## config.mk

```make
export PLATFORM = asap7
export DESIGN_NAME = mxv_stream_engine_flat
export DESIGN_NICKNAME = d
export VERILOG_FILES = /design/src/rtl/mxv_stream_engine_if.sv /design/src/rtl/mxv_stream_engine.sv /design/src/flat_wrapper.sv
export SDC_FILE = /design/constraint.sdc
export NUM_CORES = 1
export LEC_CHECK = 0
export BUFFER_PORTS_ARGS = -buffer_cell BUFx2_ASAP7_75t_R
export CORE_ASPECT_RATIO = 1.75
export CORE_UTILIZATION = 56
export CORNER = BC
export DETAILED_ROUTE_END_ITERATION = 16
export GPL_TIMING_DRIVEN = 1
export PLACE_DENSITY = 0.79
export REMOVE_ABC_BUFFERS = 1
export SETUP_SLACK_MARGIN = 50.0
export SKIP_CTS_REPAIR_TIMING = 1
export SYNTH_ARGS = -nofsm -noshare
export SYNTH_HDL_FRONTEND = slang
export SYNTH_SLANG_ARGS = --single-unit
```

## constraint.sdc

```tcl
# times in ps, capacitances in fF
create_clock -name clk -period 950 [get_ports clk]
set_clock_uncertainty 10 [all_clocks]
set_input_delay 47.5 -clock clk [delete_from_list [all_inputs] [get_ports clk]]
set_output_delay 47.5 -clock clk [all_outputs]
set_load 5 [all_outputs]
```

## src/rtl/mxv_stream_engine_if.sv

```systemverilog
// rtl/mxv_stream_engine_if.sv - word-in / result-out handshake bundle for the matrix-vector engine
interface mxv_stream_engine_if #(
    parameter int DATA_W = 8,
    parameter int ACC_W  = 19
);
    logic [DATA_W-1:0] rx_data;
    logic              rx_valid;
    logic [ACC_W-1:0]  tx_data;
    logic              tx_valid;
    logic              tx_ready;
    logic              busy;
    logic              done;
    logic              err;
    logic              overrun;

    modport master (
        output rx_data, rx_valid, tx_ready,
        input  tx_data, tx_valid, busy, done, err, overrun
    );

    modport slave (
        input  rx_data, rx_valid, tx_ready,
        output tx_data, tx_valid, busy, done, err, overrun
    );
endinterface

```

## src/rtl/mxv_stream_engine.sv

```systemverilog
// rtl/mxv_stream_engine.sv - streaming N x N matrix times N vector engine
// Frame on rx: size N, then V[0..N-1], then the matrix row-major; results R[0..N-1] leave on tx.
module mxv_stream_engine #(
    parameter int DATA_W      = 8,
    parameter int MAX_N       = 8,
    parameter int SIGNED_MODE = 1,
    parameter int ACC_W       = 2*DATA_W + $clog2(MAX_N)
) (
    input  logic                   clk,
    input  logic                   rst,
    mxv_stream_engine_if.slave     bus
);
    localparam int CW = $clog2(MAX_N);

    typedef enum logic [1:0] {IDLE, LOAD_V, LOAD_M, SEND} state_t;

    state_t            state_q, state_d;
    logic [CW-1:0]     nm1_q, nm1_d;
    logic [CW-1:0]     row_q, row_d;
    logic [CW-1:0]     col_q, col_d;
    logic [CW-1:0]     idx_q, idx_d;
    logic [ACC_W-1:0]  acc_q, acc_d;
    logic [ACC_W-1:0]  tx_data_q, tx_data_d;
    logic              tx_valid_q, tx_valid_d;
    logic              busy_q, busy_d;
    logic              done_q, done_d;
    logic              err_q, err_d;
    logic              overrun_q, overrun_d;
    logic [DATA_W-1:0] v_q [MAX_N];
    logic [DATA_W-1:0] v_d [MAX_N];
    logic [ACC_W-1:0]  r_q [MAX_N];
    logic [ACC_W-1:0]  r_d [MAX_N];

    logic [ACC_W-1:0]  prod;
    logic [ACC_W-1:0]  sum;
    logic              size_ok;
    logic              col_last;
    logic              row_last;

    function automatic logic [ACC_W-1:0] ext(input logic [DATA_W-1:0] w);
        if (SIGNED_MODE != 0) ext = {{(ACC_W-DATA_W){w[DATA_W-1]}}, w};
        else                  ext = {{(ACC_W-DATA_W){1'b0}}, w};
    endfunction

    // Truncated ACC_W multiply yields the correct two's-complement low bits in both modes.
    assign prod     = ext(bus.rx_data) * ext(v_q[col_q]);
    assign sum      = acc_q + prod;
    assign size_ok  = (bus.rx_data != '0) && (bus.rx_data <= DATA_W'(MAX_N));
    assign col_last = (col_q == nm1_q);
    assign row_last = (row_q == nm1_q);

    always_comb begin
        state_d    = state_q;
        nm1_d      = nm1_q;
        row_d      = row_q;
        col_d      = col_q;
        idx_d      = idx_q;
        acc_d      = acc_q;
        tx_data_d  = tx_data_q;
        tx_valid_d = tx_valid_q;
        overrun_d  = overrun_q;
        done_d     = 1'b0;
        err_d      = 1'b0;
        v_d        = v_q;
        r_d        = r_q;
        unique case (state_q)
            IDLE: begin
                if (bus.rx_valid) begin
                    if (size_ok) begin
                        nm1_d     = CW'(bus.rx_data - DATA_W'(1));
                        row_d     = '0;
                        col_d     = '0;
                        idx_d     = '0;
                        acc_d     = '0;
                        overrun_d = 1'b0;
                        state_d   = LOAD_V;
                    end else begin
                        err_d = 1'b1;
                    end
                end
            end
            LOAD_V: begin
                if (bus.rx_valid) begin
                    v_d[col_q] = bus.rx_data;
                    if (col_last) begin
                        col_d   = '0;
                        state_d = LOAD_M;
                    end else begin
                        col_d = col_q + CW'(1);
                    end
                end
            end
            LOAD_M: begin
                if (bus.rx_valid) begin
                    if (col_last) begin
                        r_d[row_q] = sum;
                        acc_d      = '0;
                        col_d      = '0;
                        if (row_last) begin
                            // With N==1 R[0] is being written this very cycle, so forward it.
                            row_d      = '0;
                            idx_d      = '0;
                            tx_valid_d = 1'b1;
                            tx_data_d  = (row_q == '0) ? sum : r_q[0];
                            state_d    = SEND;
                        end else begin
                            row_d = row_q + CW'(1);
                        end
                    end else begin
                        acc_d = sum;
                        col_d = col_q + CW'(1);
                    end
                end
            end
            SEND: begin
                if (bus.rx_valid) overrun_d = 1'b1;
                if (tx_valid_q && bus.tx_ready) begin
                    if (idx_q == nm1_q) begin
                        tx_valid_d = 1'b0;
                        tx_data_d  = '0;
                        done_d     = 1'b1;
                        state_d    = IDLE;
                    end else begin
                        idx_d     = idx_q + CW'(1);
                        tx_data_d = r_q[idx_q + CW'(1)];
                    end
                end
            end
            default: state_d = IDLE;
        endcase
        busy_d = (state_d != IDLE);
    end

    always_ff @(posedge clk) begin
        v_q <= v_d;
        r_q <= r_d;
        if (!rst) begin
            state_q    <= IDLE;
            nm1_q      <= '0;
            row_q      <= '0;
            col_q      <= '0;
            idx_q      <= '0;
            acc_q      <= '0;
            tx_data_q  <= '0;
            tx_valid_q <= 1'b0;
            busy_q     <= 1'b0;
            done_q     <= 1'b0;
            err_q      <= 1'b0;
            overrun_q  <= 1'b0;
        end else begin
            state_q    <= state_d;
            nm1_q      <= nm1_d;
            row_q      <= row_d;
            col_q      <= col_d;
            idx_q      <= idx_d;
            acc_q      <= acc_d;
            tx_data_q  <= tx_data_d;
            tx_valid_q <= tx_valid_d;
            busy_q     <= busy_d;
            done_q     <= done_d;
            err_q      <= err_d;
            overrun_q  <= overrun_d;
        end
    end

    assign bus.tx_data  = tx_data_q;
    assign bus.tx_valid = tx_valid_q;
    assign bus.busy     = busy_q;
    assign bus.done     = done_q;
    assign bus.err      = err_q;
    assign bus.overrun  = overrun_q;
endmodule

```

## src/flat_wrapper.sv

```systemverilog
// flat-port wrapper written by rule: the top's interface ports become plain ports
module mxv_stream_engine_flat 
#(
    parameter int DATA_W      = 8,
    parameter int MAX_N       = 8,
    parameter int SIGNED_MODE = 1,
    parameter int ACC_W       = 2*DATA_W + $clog2(MAX_N)
)
  (clk, rst, bus_rx_data, bus_rx_valid, bus_tx_ready, bus_tx_data, bus_tx_valid, bus_busy, bus_done, bus_err, bus_overrun);
  mxv_stream_engine_if #(.DATA_W(DATA_W), .ACC_W(ACC_W)) bus_i ();
  input  logic clk;
  input  logic rst;
  input wire logic [$bits(bus_i.rx_data)-1:0] bus_rx_data;
  input wire logic [$bits(bus_i.rx_valid)-1:0] bus_rx_valid;
  input wire logic [$bits(bus_i.tx_ready)-1:0] bus_tx_ready;
  output wire logic [$bits(bus_i.tx_data)-1:0] bus_tx_data;
  output wire logic [$bits(bus_i.tx_valid)-1:0] bus_tx_valid;
  output wire logic [$bits(bus_i.busy)-1:0] bus_busy;
  output wire logic [$bits(bus_i.done)-1:0] bus_done;
  output wire logic [$bits(bus_i.err)-1:0] bus_err;
  output wire logic [$bits(bus_i.overrun)-1:0] bus_overrun;
  assign bus_i.rx_data = bus_rx_data;
  assign bus_i.rx_valid = bus_rx_valid;
  assign bus_i.tx_ready = bus_tx_ready;
  assign bus_tx_data = bus_i.tx_data;
  assign bus_tx_valid = bus_i.tx_valid;
  assign bus_busy = bus_i.busy;
  assign bus_done = bus_i.done;
  assign bus_err = bus_i.err;
  assign bus_overrun = bus_i.overrun;
  mxv_stream_engine #(.DATA_W(DATA_W), .MAX_N(MAX_N), .SIGNED_MODE(SIGNED_MODE), .ACC_W(ACC_W)) u_core (.clk(clk), .rst(rst), .bus(bus_i));
endmodule
```

==> results of run 1 <==
[metrics by stage]
| stage | setup TNS [ps] | util (%) | hold slack (ps) | cells | setup WS [ps] |
|---|---|---|---|---|---|
| after floorplan | -156 | - | 29.0 | 1777 | -12.5 |
| after global placement | 0 | 56.5 | 30.2 | 2029 | 55.7 |
| after detailed placement | 0 | 56.5 | 30.2 | 2029 | 40.1 |
| after CTS | 0 | 57.9 | -5.06 | 2053 | 42.8 |
| after global routing | 0 | 58.0 | 7.88 | 2058 | 52.0 |
| final | 0 | 58.0 | 8.89 | 2058 | 61.3 |
[routing by layer]
| metal | GRT usage [%] | vias up |
|---|---|---|
| M1 | - | 6212 |
| M2 | 22.0 | 9127 |
| M3 | 28.0 | 807 |
| M4 | 1.13 | 86 |
| M5 | 2.46 | 0 |
| M6 | 0 | 0 |
| M7 | 0 | - |
[how the worst max path moves through the flow]
| stage | to | slack [ps] |
|---|---|---|
| 2_1_floorplan | u_core.acc_q[16]$_SDFFE_PN0P_ | -13 |
| 3_3_place_gp | u_core.acc_q[16]$_SDFFE_PN0P_ | 56 |
| 3_5_place_dp | u_core.acc_q[16]$_SDFFE_PN0P_ | 40 |
| 4_1_cts | u_core.acc_q[16]$_SDFFE_PN0P_ | 43 |
| 5_1_grt | u_core.acc_q[16]$_SDFFE_PN0P_ | 52 |
| 6_report | u_core.acc_q[16]$_SDFFE_PN0P_ | 61 |
[critical path: cells and delay by family, from the launching register on]
family	cells	cell delay, ps
XOR/XNOR	5	148
AO/OA/AOI/OAI	12	240
buffers and inverters	2	64
flip-flops	1	47
AND/OR/NAND/NOR	7	174
adder cells (fa/ha/maj)	5	173
[state kept, by name, summed over array words and instances, names as in the netlist]
| signal | cells |
|---|---|
| u_core.bus.overrun | 1 |
| u_core.bus.done | 1 |
| u_core.bus.busy | 1 |
| u_core.row_q | 3 |
| u_core.col_q | 3 |
| u_core.bus.err | 1 |
| u_core.state_q | 2 |
| u_core.idx_q | 3 |
| u_core.v_q | 64 |
| u_core.acc_q | 19 |
| u_core.r_q | 152 |
| u_core.bus.tx_data | 19 |
| u_core.nm1_q | 3 |
| u_core.bus.tx_valid | 1 |
[final cells by class]
class	instances	area, um^2
clock buffer	21	5.54
clock inverter	3	0.525
fill	2196	179
inverter	177	7.77
multi-input combinational	1327	143
sequential	273	79.6
tap	202	5.89
timing repair buffer	55	4.29
[where the power goes]
part	switching, W	total, W	internal [W]	leakage [nW]
Sequential	0.0000182	0.000481	0.000463	38.3
Clock	0.000154	0.000319	0.000165	5.70
Combinational	0.00105	0.00192	0.000867	128
Total	0.00122	0.00272	0.00150	172
[cell usage in the layout, fill, tap and decap left out, types with 4 or more instances in the layout]
cell type / Yosys / final
AND2x2: 102 / 102
AND3x1: 29 / 29
AND4x1: 11 / 11
AO21x1: 132 / 132
AO221x1: 16 / 16
AO22x1: 20 / 20
AO32x1: 10 / 10
AO33x2: 4 / 4
AOI211x1: 4 / 4
AOI21x1: 23 / 23
AOI22x1: 10 / 10
BUFx12: 0 / 4
BUFx16f: 0 / 12
BUFx2: 119 / 37
BUFx3: 7 / 17
DFFHQNx1: 273 / 273
FAx1: 45 / 45
INVx1: 176 / 176
MAJx2: 19 / 19
NAND2x1: 287 / 287
NOR2x1: 56 / 56
OA211x2: 58 / 58
OA21x2: 230 / 230
OA222x2: 21 / 21
OA22x2: 16 / 16
OAI21x1: 21 / 21
OAI22x1: 4 / 4
OR2x2: 39 / 39
OR3x1: 47 / 47
OR4x1: 10 / 10
OR5x1: 6 / 6
XNOR2x2: 58 / 58
XOR2x2: 27 / 27
[logic make-up after synthesis]
group / Yosys count
and+or+nand+nor: 595
AOI/OAI and AO/OA: 580
DFF: 273
buffers and inverters: 308
xor gates and xnor gates: 88
adders and majority gates: 64
==> results_dict.tcl, run 1 <==
set metrics [dict create \
    path_clk_slew_ps 18 \
    avgSynthCellArea_um2 0.126 \
    power.leakage_nw 172 \
    dr.max_layer_used "M5" \
    crit_type "reg -> reg" \
    yosys.area.top_type_share_pct 33.0 \
    startpoint "u_core.col_q[0]$_SDFFE_PN0P_" \
    cts.sinks 273 \
    tightest_slew_ps 186 \
    synth_most_common_cell "NAND2x1" \
    r2r_start "u_core.col_q[0]$_SDFFE_PN0P_" \
    clk_path_buf_depth 3 \
    power_density_nw_per_um2 11000 \
    cts_buffers 14 \
    grt_max_degree 54 \
    synth_compound_area_share_pct 26.8 \
    synthSimpleGateAreaFrac_pct 22.0 \
    wl_per_cell_um 2.41 \
    finalSetupViolations 0 \
    clk_latency_ps 66 \
    yosysSeqAreaShare_pct 33.0 \
    netlist.top_cell.by_area "DFFHQNx1" \
    timing.rr.end "u_core.acc_q[16]$_SDFFE_PN0P_" \
    maxSlewHeadroom_pct 41.8 \
    hold_viol 0 \
    cts_tree "done" \
    syn_inst 1908 \
    rsz0062_at_grt "false" \
    drc_errors 0 \
    grt_pass1_wl_mm 7.71 \
    vias 16200 \
    die-area_um2 521 \
    grt_usage_pct 11.3 \
    ir_drop_uv 7430 \
    wl_m2_mm 1.57 \
    fin_crit_sh_pct 93.5 \
    synth_comb_area_leader "compound AO/OA/AOI/OAI gates" \
    layout.nets 1905 \
    cp_max_fo 37 \
    power_w 0.00272 \
    worstSetupStartpointType "register" \
    htreeDepth 1 \
    route.m3.wl_mm 2.88 \
    placed_area_um2 241 \
    clock.fmax_mhz 1130 \
    critPathCaptureType "register" \
    cpPeakStageDelay_ps 56 \
    wl_mm 4.96 \
    yosys_warnings 1 \
    m4_wirelength_um 362 \
    root_buffer "BUFx8" \
    status "complete, no violations" \
    start_util_pct 56.6 \
    grt_overflow 0 \
    gp_congestion 0.586 \
    holdPathStages 2 \
    min_from "bus_rx_data[5]" \
    dieWidth_um 17.7 \
    hold_class "in -> reg" \
    synthAdderAreaFrac_pct 4.85 \
    reg2reg_slack_ps 61 \
    cp_slowest_cell "FAx1" \
    postLayoutCellArea_um2 247 \
    ys_async_sr_fraction_pct 0 \
    core_region_area_um2 426 \
    ys.flop_type "DFFHQNx1" \
    crit_arrival_ps 938 \
    synth_area_um2 241 \
    fp-row-count 101 \
    max_cap_viol_count 0 \
    synth-xor-area-share_pct 5.87 \
    synth_commonest_cells "NAND2x1, DFFHQNx1, OA21x2" \
    ant_nets 0 \
    rr_worst_depth 31 \
    yosys-top-cells-area "DFFHQNx1, NAND2x1, OA21x2, AO21x1, XNOR2x2" \
    min_to "u_core.v_q[61]$_DFFE_PP_" \
    syn2layout_area_growth_pct 2.50 \
    num_antenna_cells 0 \
    io_pins 36 \
    ys_seq_elements 273 \
    port_buffers 35 \
    dr.pass1.iters 4 \
    grt_pass1_vias 15000 \
    synth_cell_types 45 \
    drt_iter0_markers 492 \
    final.min_clock_period_ps 889 \
    routed_via_density 7.89 \
    die_h_um 29.4 \
    required_ps 999 \
    maxSlewViolCount 0 \
    dp_hpwl_mm 3.53 \
    drive_above_1_share_pct 35.9 \
]
Power figures use the tool's default switching activity.
==> run 2, diff against run 1 <==
--- a/config.mk
+++ b/config.mk
@@ -7,3 +7,2 @@
 export LEC_CHECK = 0
-export BUFFER_PORTS_ARGS = -buffer_cell BUFx2_ASAP7_75t_R
 export CORE_ASPECT_RATIO = 1.75
@@ -12,4 +11,5 @@
 export DETAILED_ROUTE_END_ITERATION = 16
+export DONT_BUFFER_PORTS = 1
 export GPL_TIMING_DRIVEN = 1
-export PLACE_DENSITY = 0.79
+export PLACE_DENSITY = 0.78
 export REMOVE_ABC_BUFFERS = 1
==> constraint.sdc (replaced) <==
# times in ps, capacitances in fF
create_clock -name clk -period 920 [get_ports clk]
set_clock_uncertainty 10 [all_clocks]
set_input_delay 92 -clock clk [delete_from_list [all_inputs] [get_ports clk]]
set_output_delay 92 -clock clk [all_outputs]
set_load 5 [all_outputs]
==> run 2 against run 1 <==
Non-clock buffer count fell by 37. Routed wire length shrank 0.77%. Final cell count is 1.9% lower. Design area decreased by 1.3%. Sequential cell count unchanged. Critical path depth decreased by 3. Global-route usage decreased by 0.16 points. Worst setup slack gained 7.9 ps. Via count down 0.89%. First-iteration DRC count decreased by 40%. Sequential power up 3%. Largest power group unchanged.
==> results_dict.tcl, run 2 (same netlist as run 1, synthesis figures left out) <==
set metrics [dict create \
    placed_area_um2 238 \
    crit_family "compound AO/OA/AOI/OAI gates" \
    max_cap_viol_count 0 \
    rr_worst_depth 28 \
    required_ps 972 \
    drive_above_1_share_pct 34.6 \
    die-area_um2 521 \
    cts_buffers 14 \
    dp_hpwl_mm 3.53 \
    port_buffers 0 \
    cp.depth 28 \
    cp_slowest_cell "FAx1" \
    final.min_clock_period_ps 851 \
    path_clk_slew_ps 15 \
    root_buffer "BUFx8" \
    htreeDepth 1 \
    grt_max_degree 54 \
    status "complete, no violations" \
    r2r_start "u_core.col_q[0]$_SDFFE_PN0P_" \
    comb_power_share_pct 71.1 \
    ant_nets 0 \
    wl_per_cell_um 2.44 \
    final_cells 2019 \
    gp_congestion 0.579 \
    rsz0062_at_grt "false" \
    netSwitchingPower_w 0.00126 \
    endpoint "u_core.acc_q[16]$_SDFFE_PN0P_" \
    switching_share_pct 45.1 \
    reg2reg_slack_ps 69 \
    startpoint "u_core.col_q[0]$_SDFFE_PN0P_" \
    cts.sinks 273 \
    dieWidth_um 17.7 \
    dp_slack_ps 73.1 \
    die_h_um 29.4 \
    grt_pass1_wl_mm 7.62 \
    cp_max_fo 52 \
    ir_drop_uv 7590 \
    worstSetupStartpointType "register" \
    io_pins 36 \
    largest_reg_flops 152 \
    core_region_area_um2 426 \
    mostFrequentLayoutCells "NAND2x1, DFFHQNx1, OA21x2" \
    tns_ps 0 \
    power.leakage_nw 169 \
    finalSetupViolations 0 \
    fin_crit_sh_pct 92.5 \
    clk_path_buf_depth 3 \
    hold_viol 0 \
    power_density_nw_per_um2 11400 \
    power_frac_clock_pct 11.1 \
    path_buf_inv 1 \
    layout.nets 1868 \
    largest_register "u_core.r_q" \
    critPathCaptureType "register" \
    pwr-share-seq_pct 17.8 \
    postLayoutCellArea_um2 244 \
    dr.pass1.iters 6 \
    top_regs "u_core.r_q: 152 flops, u_core.v_q: 64 flops" \
    start_util_pct 56.6 \
    p_int_w 0.00153 \
    crit_arrival_ps 903 \
    dp.cells 1996 \
    fp-row-count 101 \
    grt_pass1_vias 14700 \
    crit_type "reg -> reg" \
    maxSlewViolCount 0 \
    cpPeakStageDelay_ps 53 \
    drt_iter0_markers 294 \
    timing.rr.end "u_core.acc_q[16]$_SDFFE_PN0P_" \
    syn2layout_area_growth_pct 1.20 \
    routed_via_density 7.97 \
    hold_class "in -> reg" \
    vias 16100 \
    drc_errors 0 \
    grt_usage_pct 11.1 \
    wl_mm 4.92 \
    num_antenna_cells 0 \
    tightest_slew_ps 187 \
    layout_commonest_cell "NAND2x1" \
    final_util_pct 57.3 \
    grt_overflow 0 \
    clock.fmax_mhz 1180 \
    clk_latency_ps 65 \
    postLayoutSetupSlackWorst_ps 69.2 \
    cts_tree "done" \
    maxSlewHeadroom_pct 41.5 \
]
-- run 2: changes by cell type in the layout (fill, tap and decap cells not counted), sizes merged --
cell and change:
INV +1, BUF -40
-- run 2: through the flow --
stage | hold WS (ps) | power (W)
after floorplan | 29.0 | 0.00229
after global placement | 30.4 | 0.00246
after detailed placement | 30.1 | 0.00248
after CTS | 18.3 | 0.00278
after global routing | 16.9 | 0.00288
final | 20.7 | 0.00279
-- run 2: worst min path at each step --
stage,startpoint,end,slack (ps),cells after the start
floorplan,u_core.bus.tx_data[1]$_SDFFE_PN0P_,u_core.bus.tx_data[1]$_SDFFE_PN0P_,29,1
global route,bus_rx_data[6],u_core.v_q[62]$_DFFE_PP_,17,1
global placement,u_core.bus.tx_data[1]$_SDFFE_PN0P_,u_core.bus.tx_data[1]$_SDFFE_PN0P_,30,1
CTS,bus_rx_data[5],u_core.v_q[45]$_DFFE_PP_,18,1
finish,bus_rx_data[6],u_core.v_q[62]$_DFFE_PP_,21,1
detailed placement,u_core.bus.tx_data[1]$_SDFFE_PN0P_,u_core.bus.tx_data[1]$_SDFFE_PN0P_,30,1
-- run 2: power by group through the flow --
stage               registers, W  clock network, W  logic, W
floorplan               0.000510                 0   0.00178
finish                  0.000497          0.000310   0.00198
global route            0.000497          0.000323   0.00206
detailed placement      0.000513                 0   0.00197
CTS                     0.000498          0.000311   0.00197
global placement        0.000512                 0   0.00195
-- run 2: area by class of cell --
class / count / area [um^2]
clock buffers: 18 / 5.00
clock inverters: 4 / 0.569
repair buffers: 18 / 1.63
flip-flops and latches: 273 / 79.6
multi-input cells: 1327 / 143
well taps: 202 / 5.89
fillers: 2104 / 182
inverters: 177 / 7.77
-- run 2: worst register-to-register path, delay by kind of cell (launching register included) --
| kind | cells | stage delay [ps] |
|---|---|---|
| fa+ha+maj | 5 | 170 |
| buf+inv | 1 | 25 |
| flops | 1 | 46 |
| xor+xnor | 4 | 122 |
| simple gates | 7 | 187 |
| compound gates | 11 | 289 |
-- run 2: layer usage --
metal,up-vias,routed length [um],track usage (%)
M1,6136,-,-
M2,9007,1580,22.1
M3,861,2860,27.7
M4,82,374,1.17
M5,2,103,1.81
M6,0,0,0
M7,-,0,0
==> run 3, diff against run 2 <==
- GPL_TIMING_DRIVEN: 1 -> not set
- RECOVER_POWER: not set -> 100
- TNS_END_PERCENT: not set -> 50
==> run 3 against run 2 <==
Hold slack worse by 0.40 ps. First-iteration DRC count is 1.7% lower. Utilization is essentially flat. Via count about the same. Global-route usage unchanged. Sequential share of layout area about the same. Worst setup slack gained 2.7 ps. Sequential cell count unchanged. Non-clock buffer count is the same. Largest cell class unchanged. Largest power group unchanged.
==> results_dict.tcl, run 3 (same netlist as run 1, synthesis figures left out) <==
set metrics [dict create \
    cp_slowest_cell "FAx1" \
    grt_overflow 0 \
    dr.pass1.iters 5 \
    start_util_pct 56.6 \
    status "complete, no violations" \
    postLayoutCellArea_um2 244 \
    htreeDepth 1 \
    dp_hpwl_mm 3.53 \
    fillers 2108 \
    critPathCaptureType "register" \
    multi_input_area_um2 143 \
    placed_area_um2 238 \
    grt_pass1_wl_mm 7.62 \
    largest_register "u_core.r_q" \
    clk_latency_ps 65 \
    routed_via_density 7.97 \
    timing.rr.end "u_core.acc_q[16]$_SDFFE_PN0P_" \
    root_buffer "BUFx8" \
    maxSlewHeadroom_pct 39.4 \
    finalSetupViolations 0 \
    layout.nets 1868 \
    rsz0062_at_grt "false" \
    largest_reg_flops 152 \
    seqCellArea_um2 79.6 \
    final_util_pct 57.3 \
    drt_iter0_markers 289 \
    path_clk_slew_ps 16 \
    hold_viol 0 \
    cts_tree "done" \
    ir_drop_uv 7570 \
    startpoint "u_core.col_q[2]$_SDFFE_PN0P_" \
    final.min_clock_period_ps 848 \
    reg2reg_slack_ps 72 \
    ant_nets 0 \
    cp_max_fo 10 \
    crit_type "reg -> reg" \
    core_region_area_um2 426 \
    grt_usage_pct 11.1 \
    cts_buffers 14 \
    top_regs "u_core.r_q: 152 flops, u_core.v_q: 64 flops" \
    die_h_um 29.4 \
    cpPeakStageDelay_ps 53 \
    maxSlewViolCount 0 \
    vias 16100 \
    tightest_slew_ps 194 \
    hold_class "in -> reg" \
    wl_mm 4.92 \
    drc_errors 0 \
    clock.fmax_mhz 1180 \
    syn2layout_area_growth_pct 1.11 \
    required_ps 971 \
    drive_above_1_share_pct 34.5 \
    cts.sinks 273 \
    worstSetupStartpointType "register" \
    die-area_um2 521 \
    rr_worst_depth 29 \
    fin_crit_sh_pct 92.2 \
    crit_arrival_ps 899 \
    num_antenna_cells 0 \
    grt_max_degree 54 \
    dieWidth_um 17.7 \
    clk_path_buf_depth 3 \
    layout_commonest_cell "NAND2x1" \
    power.leakage_nw 169 \
    grt_pass1_vias 14700 \
    mostFrequentLayoutCells "NAND2x1, DFFHQNx1, OA21x2" \
    port_buffers 0 \
    io_pins 36 \
    postLayoutSetupSlackWorst_ps 71.9 \
    wl_per_cell_um 2.44 \
    r2r_start "u_core.col_q[2]$_SDFFE_PN0P_" \
    power_density_nw_per_um2 11400 \
    dp_slack_ps 73.1 \
    fp-row-count 101 \
    gp_congestion 0.579 \
    endpoint "u_core.acc_q[16]$_SDFFE_PN0P_" \
    max_cap_viol_count 0 \
]
-- run 3: cell types whose count changed in the layout (fill, tap and decap cells not counted) --
cell,before,now
BUFx2,1,9
AO22x2,1,0
BUFx3,17,9
DFFHQNx1,272,273
AND2x4,1,0
AND2x2,102,103
AO22x1,20,21
DFFHQNx2,1,0
-- run 3: final cells by class --
type / instances / area share, %
Clock buffer: 18 / 2.05
Clock inverter: 4 / 0.233
Inverter: 177 / 3.19
Multi-Input combinational cell: 1327 / 58.8
Sequential cell: 273 / 32.7
Tap cell: 202 / 2.42
Timing Repair Buffer: 18 / 0.622
-- run 3: report_power, final --
part | internal, W | switching, W | total [W]
Clock | 0.000155 | 0.000155 | 0.000310
Sequential | 0.000478 | 0.0000189 | 0.000497
Combinational | 0.000894 | 0.00108 | 0.00198
-- run 3: per-layer routing --
metal,wire length (um),up-vias,GRT usage (%)
M6,0,0,0
M7,0,-,0
M4,365,71,1.17
M5,99,0,1.81
M3,2870,842,27.7
M1,-,6136,-
M2,1590,9050,22.1
-- run 3: how the worst min path moves through the flow --
stage                                             startpoint                            endpoint  cells after the start
after global placement    u_core.bus.tx_data[1]$_SDFFE_PN0P_  u_core.bus.tx_data[1]$_SDFFE_PN0P_                      1
final                                         bus_rx_data[5]            u_core.v_q[45]$_DFFE_PP_                      1
after floorplan           u_core.bus.tx_data[1]$_SDFFE_PN0P_  u_core.bus.tx_data[1]$_SDFFE_PN0P_                      1
after global routing                          bus_rx_data[6]            u_core.v_q[62]$_DFFE_PP_                      1
after CTS                                     bus_rx_data[5]            u_core.v_q[45]$_DFFE_PP_                      1
after detailed placement  u_core.bus.tx_data[1]$_SDFFE_PN0P_  u_core.bus.tx_data[1]$_SDFFE_PN0P_                      1
-- run 3: metrics by stage --
| stage | total power [W] | hold slack, ps | TNS (ps) | cells |
|---|---|---|---|---|
| 3_5_place_dp | 0.00248 | 30.1 | 0 | 1996 |
| 4_1_cts | 0.00278 | 18.3 | 0 | 2018 |
| 5_1_grt | 0.00288 | 16.9 | 0 | 2019 |
| 6_report | 0.00278 | 20.3 | 0 | 2019 |
| 2_1_floorplan | 0.00229 | 29.0 | -1095 | 1777 |
| 3_3_place_gp | 0.00246 | 30.4 | 0 | 1996 |
-- run 3: worst max-delay path, delay by kind of cell, from the launching register on --
family,cells,cell delay (ps)
adder cells (fa/ha/maj),5,169
AO/OA/AOI/OAI,11,248
XOR/XNOR,4,123
buffers and inverters,1,26
flip-flops,1,50
AND/OR/NAND/NOR,8,210
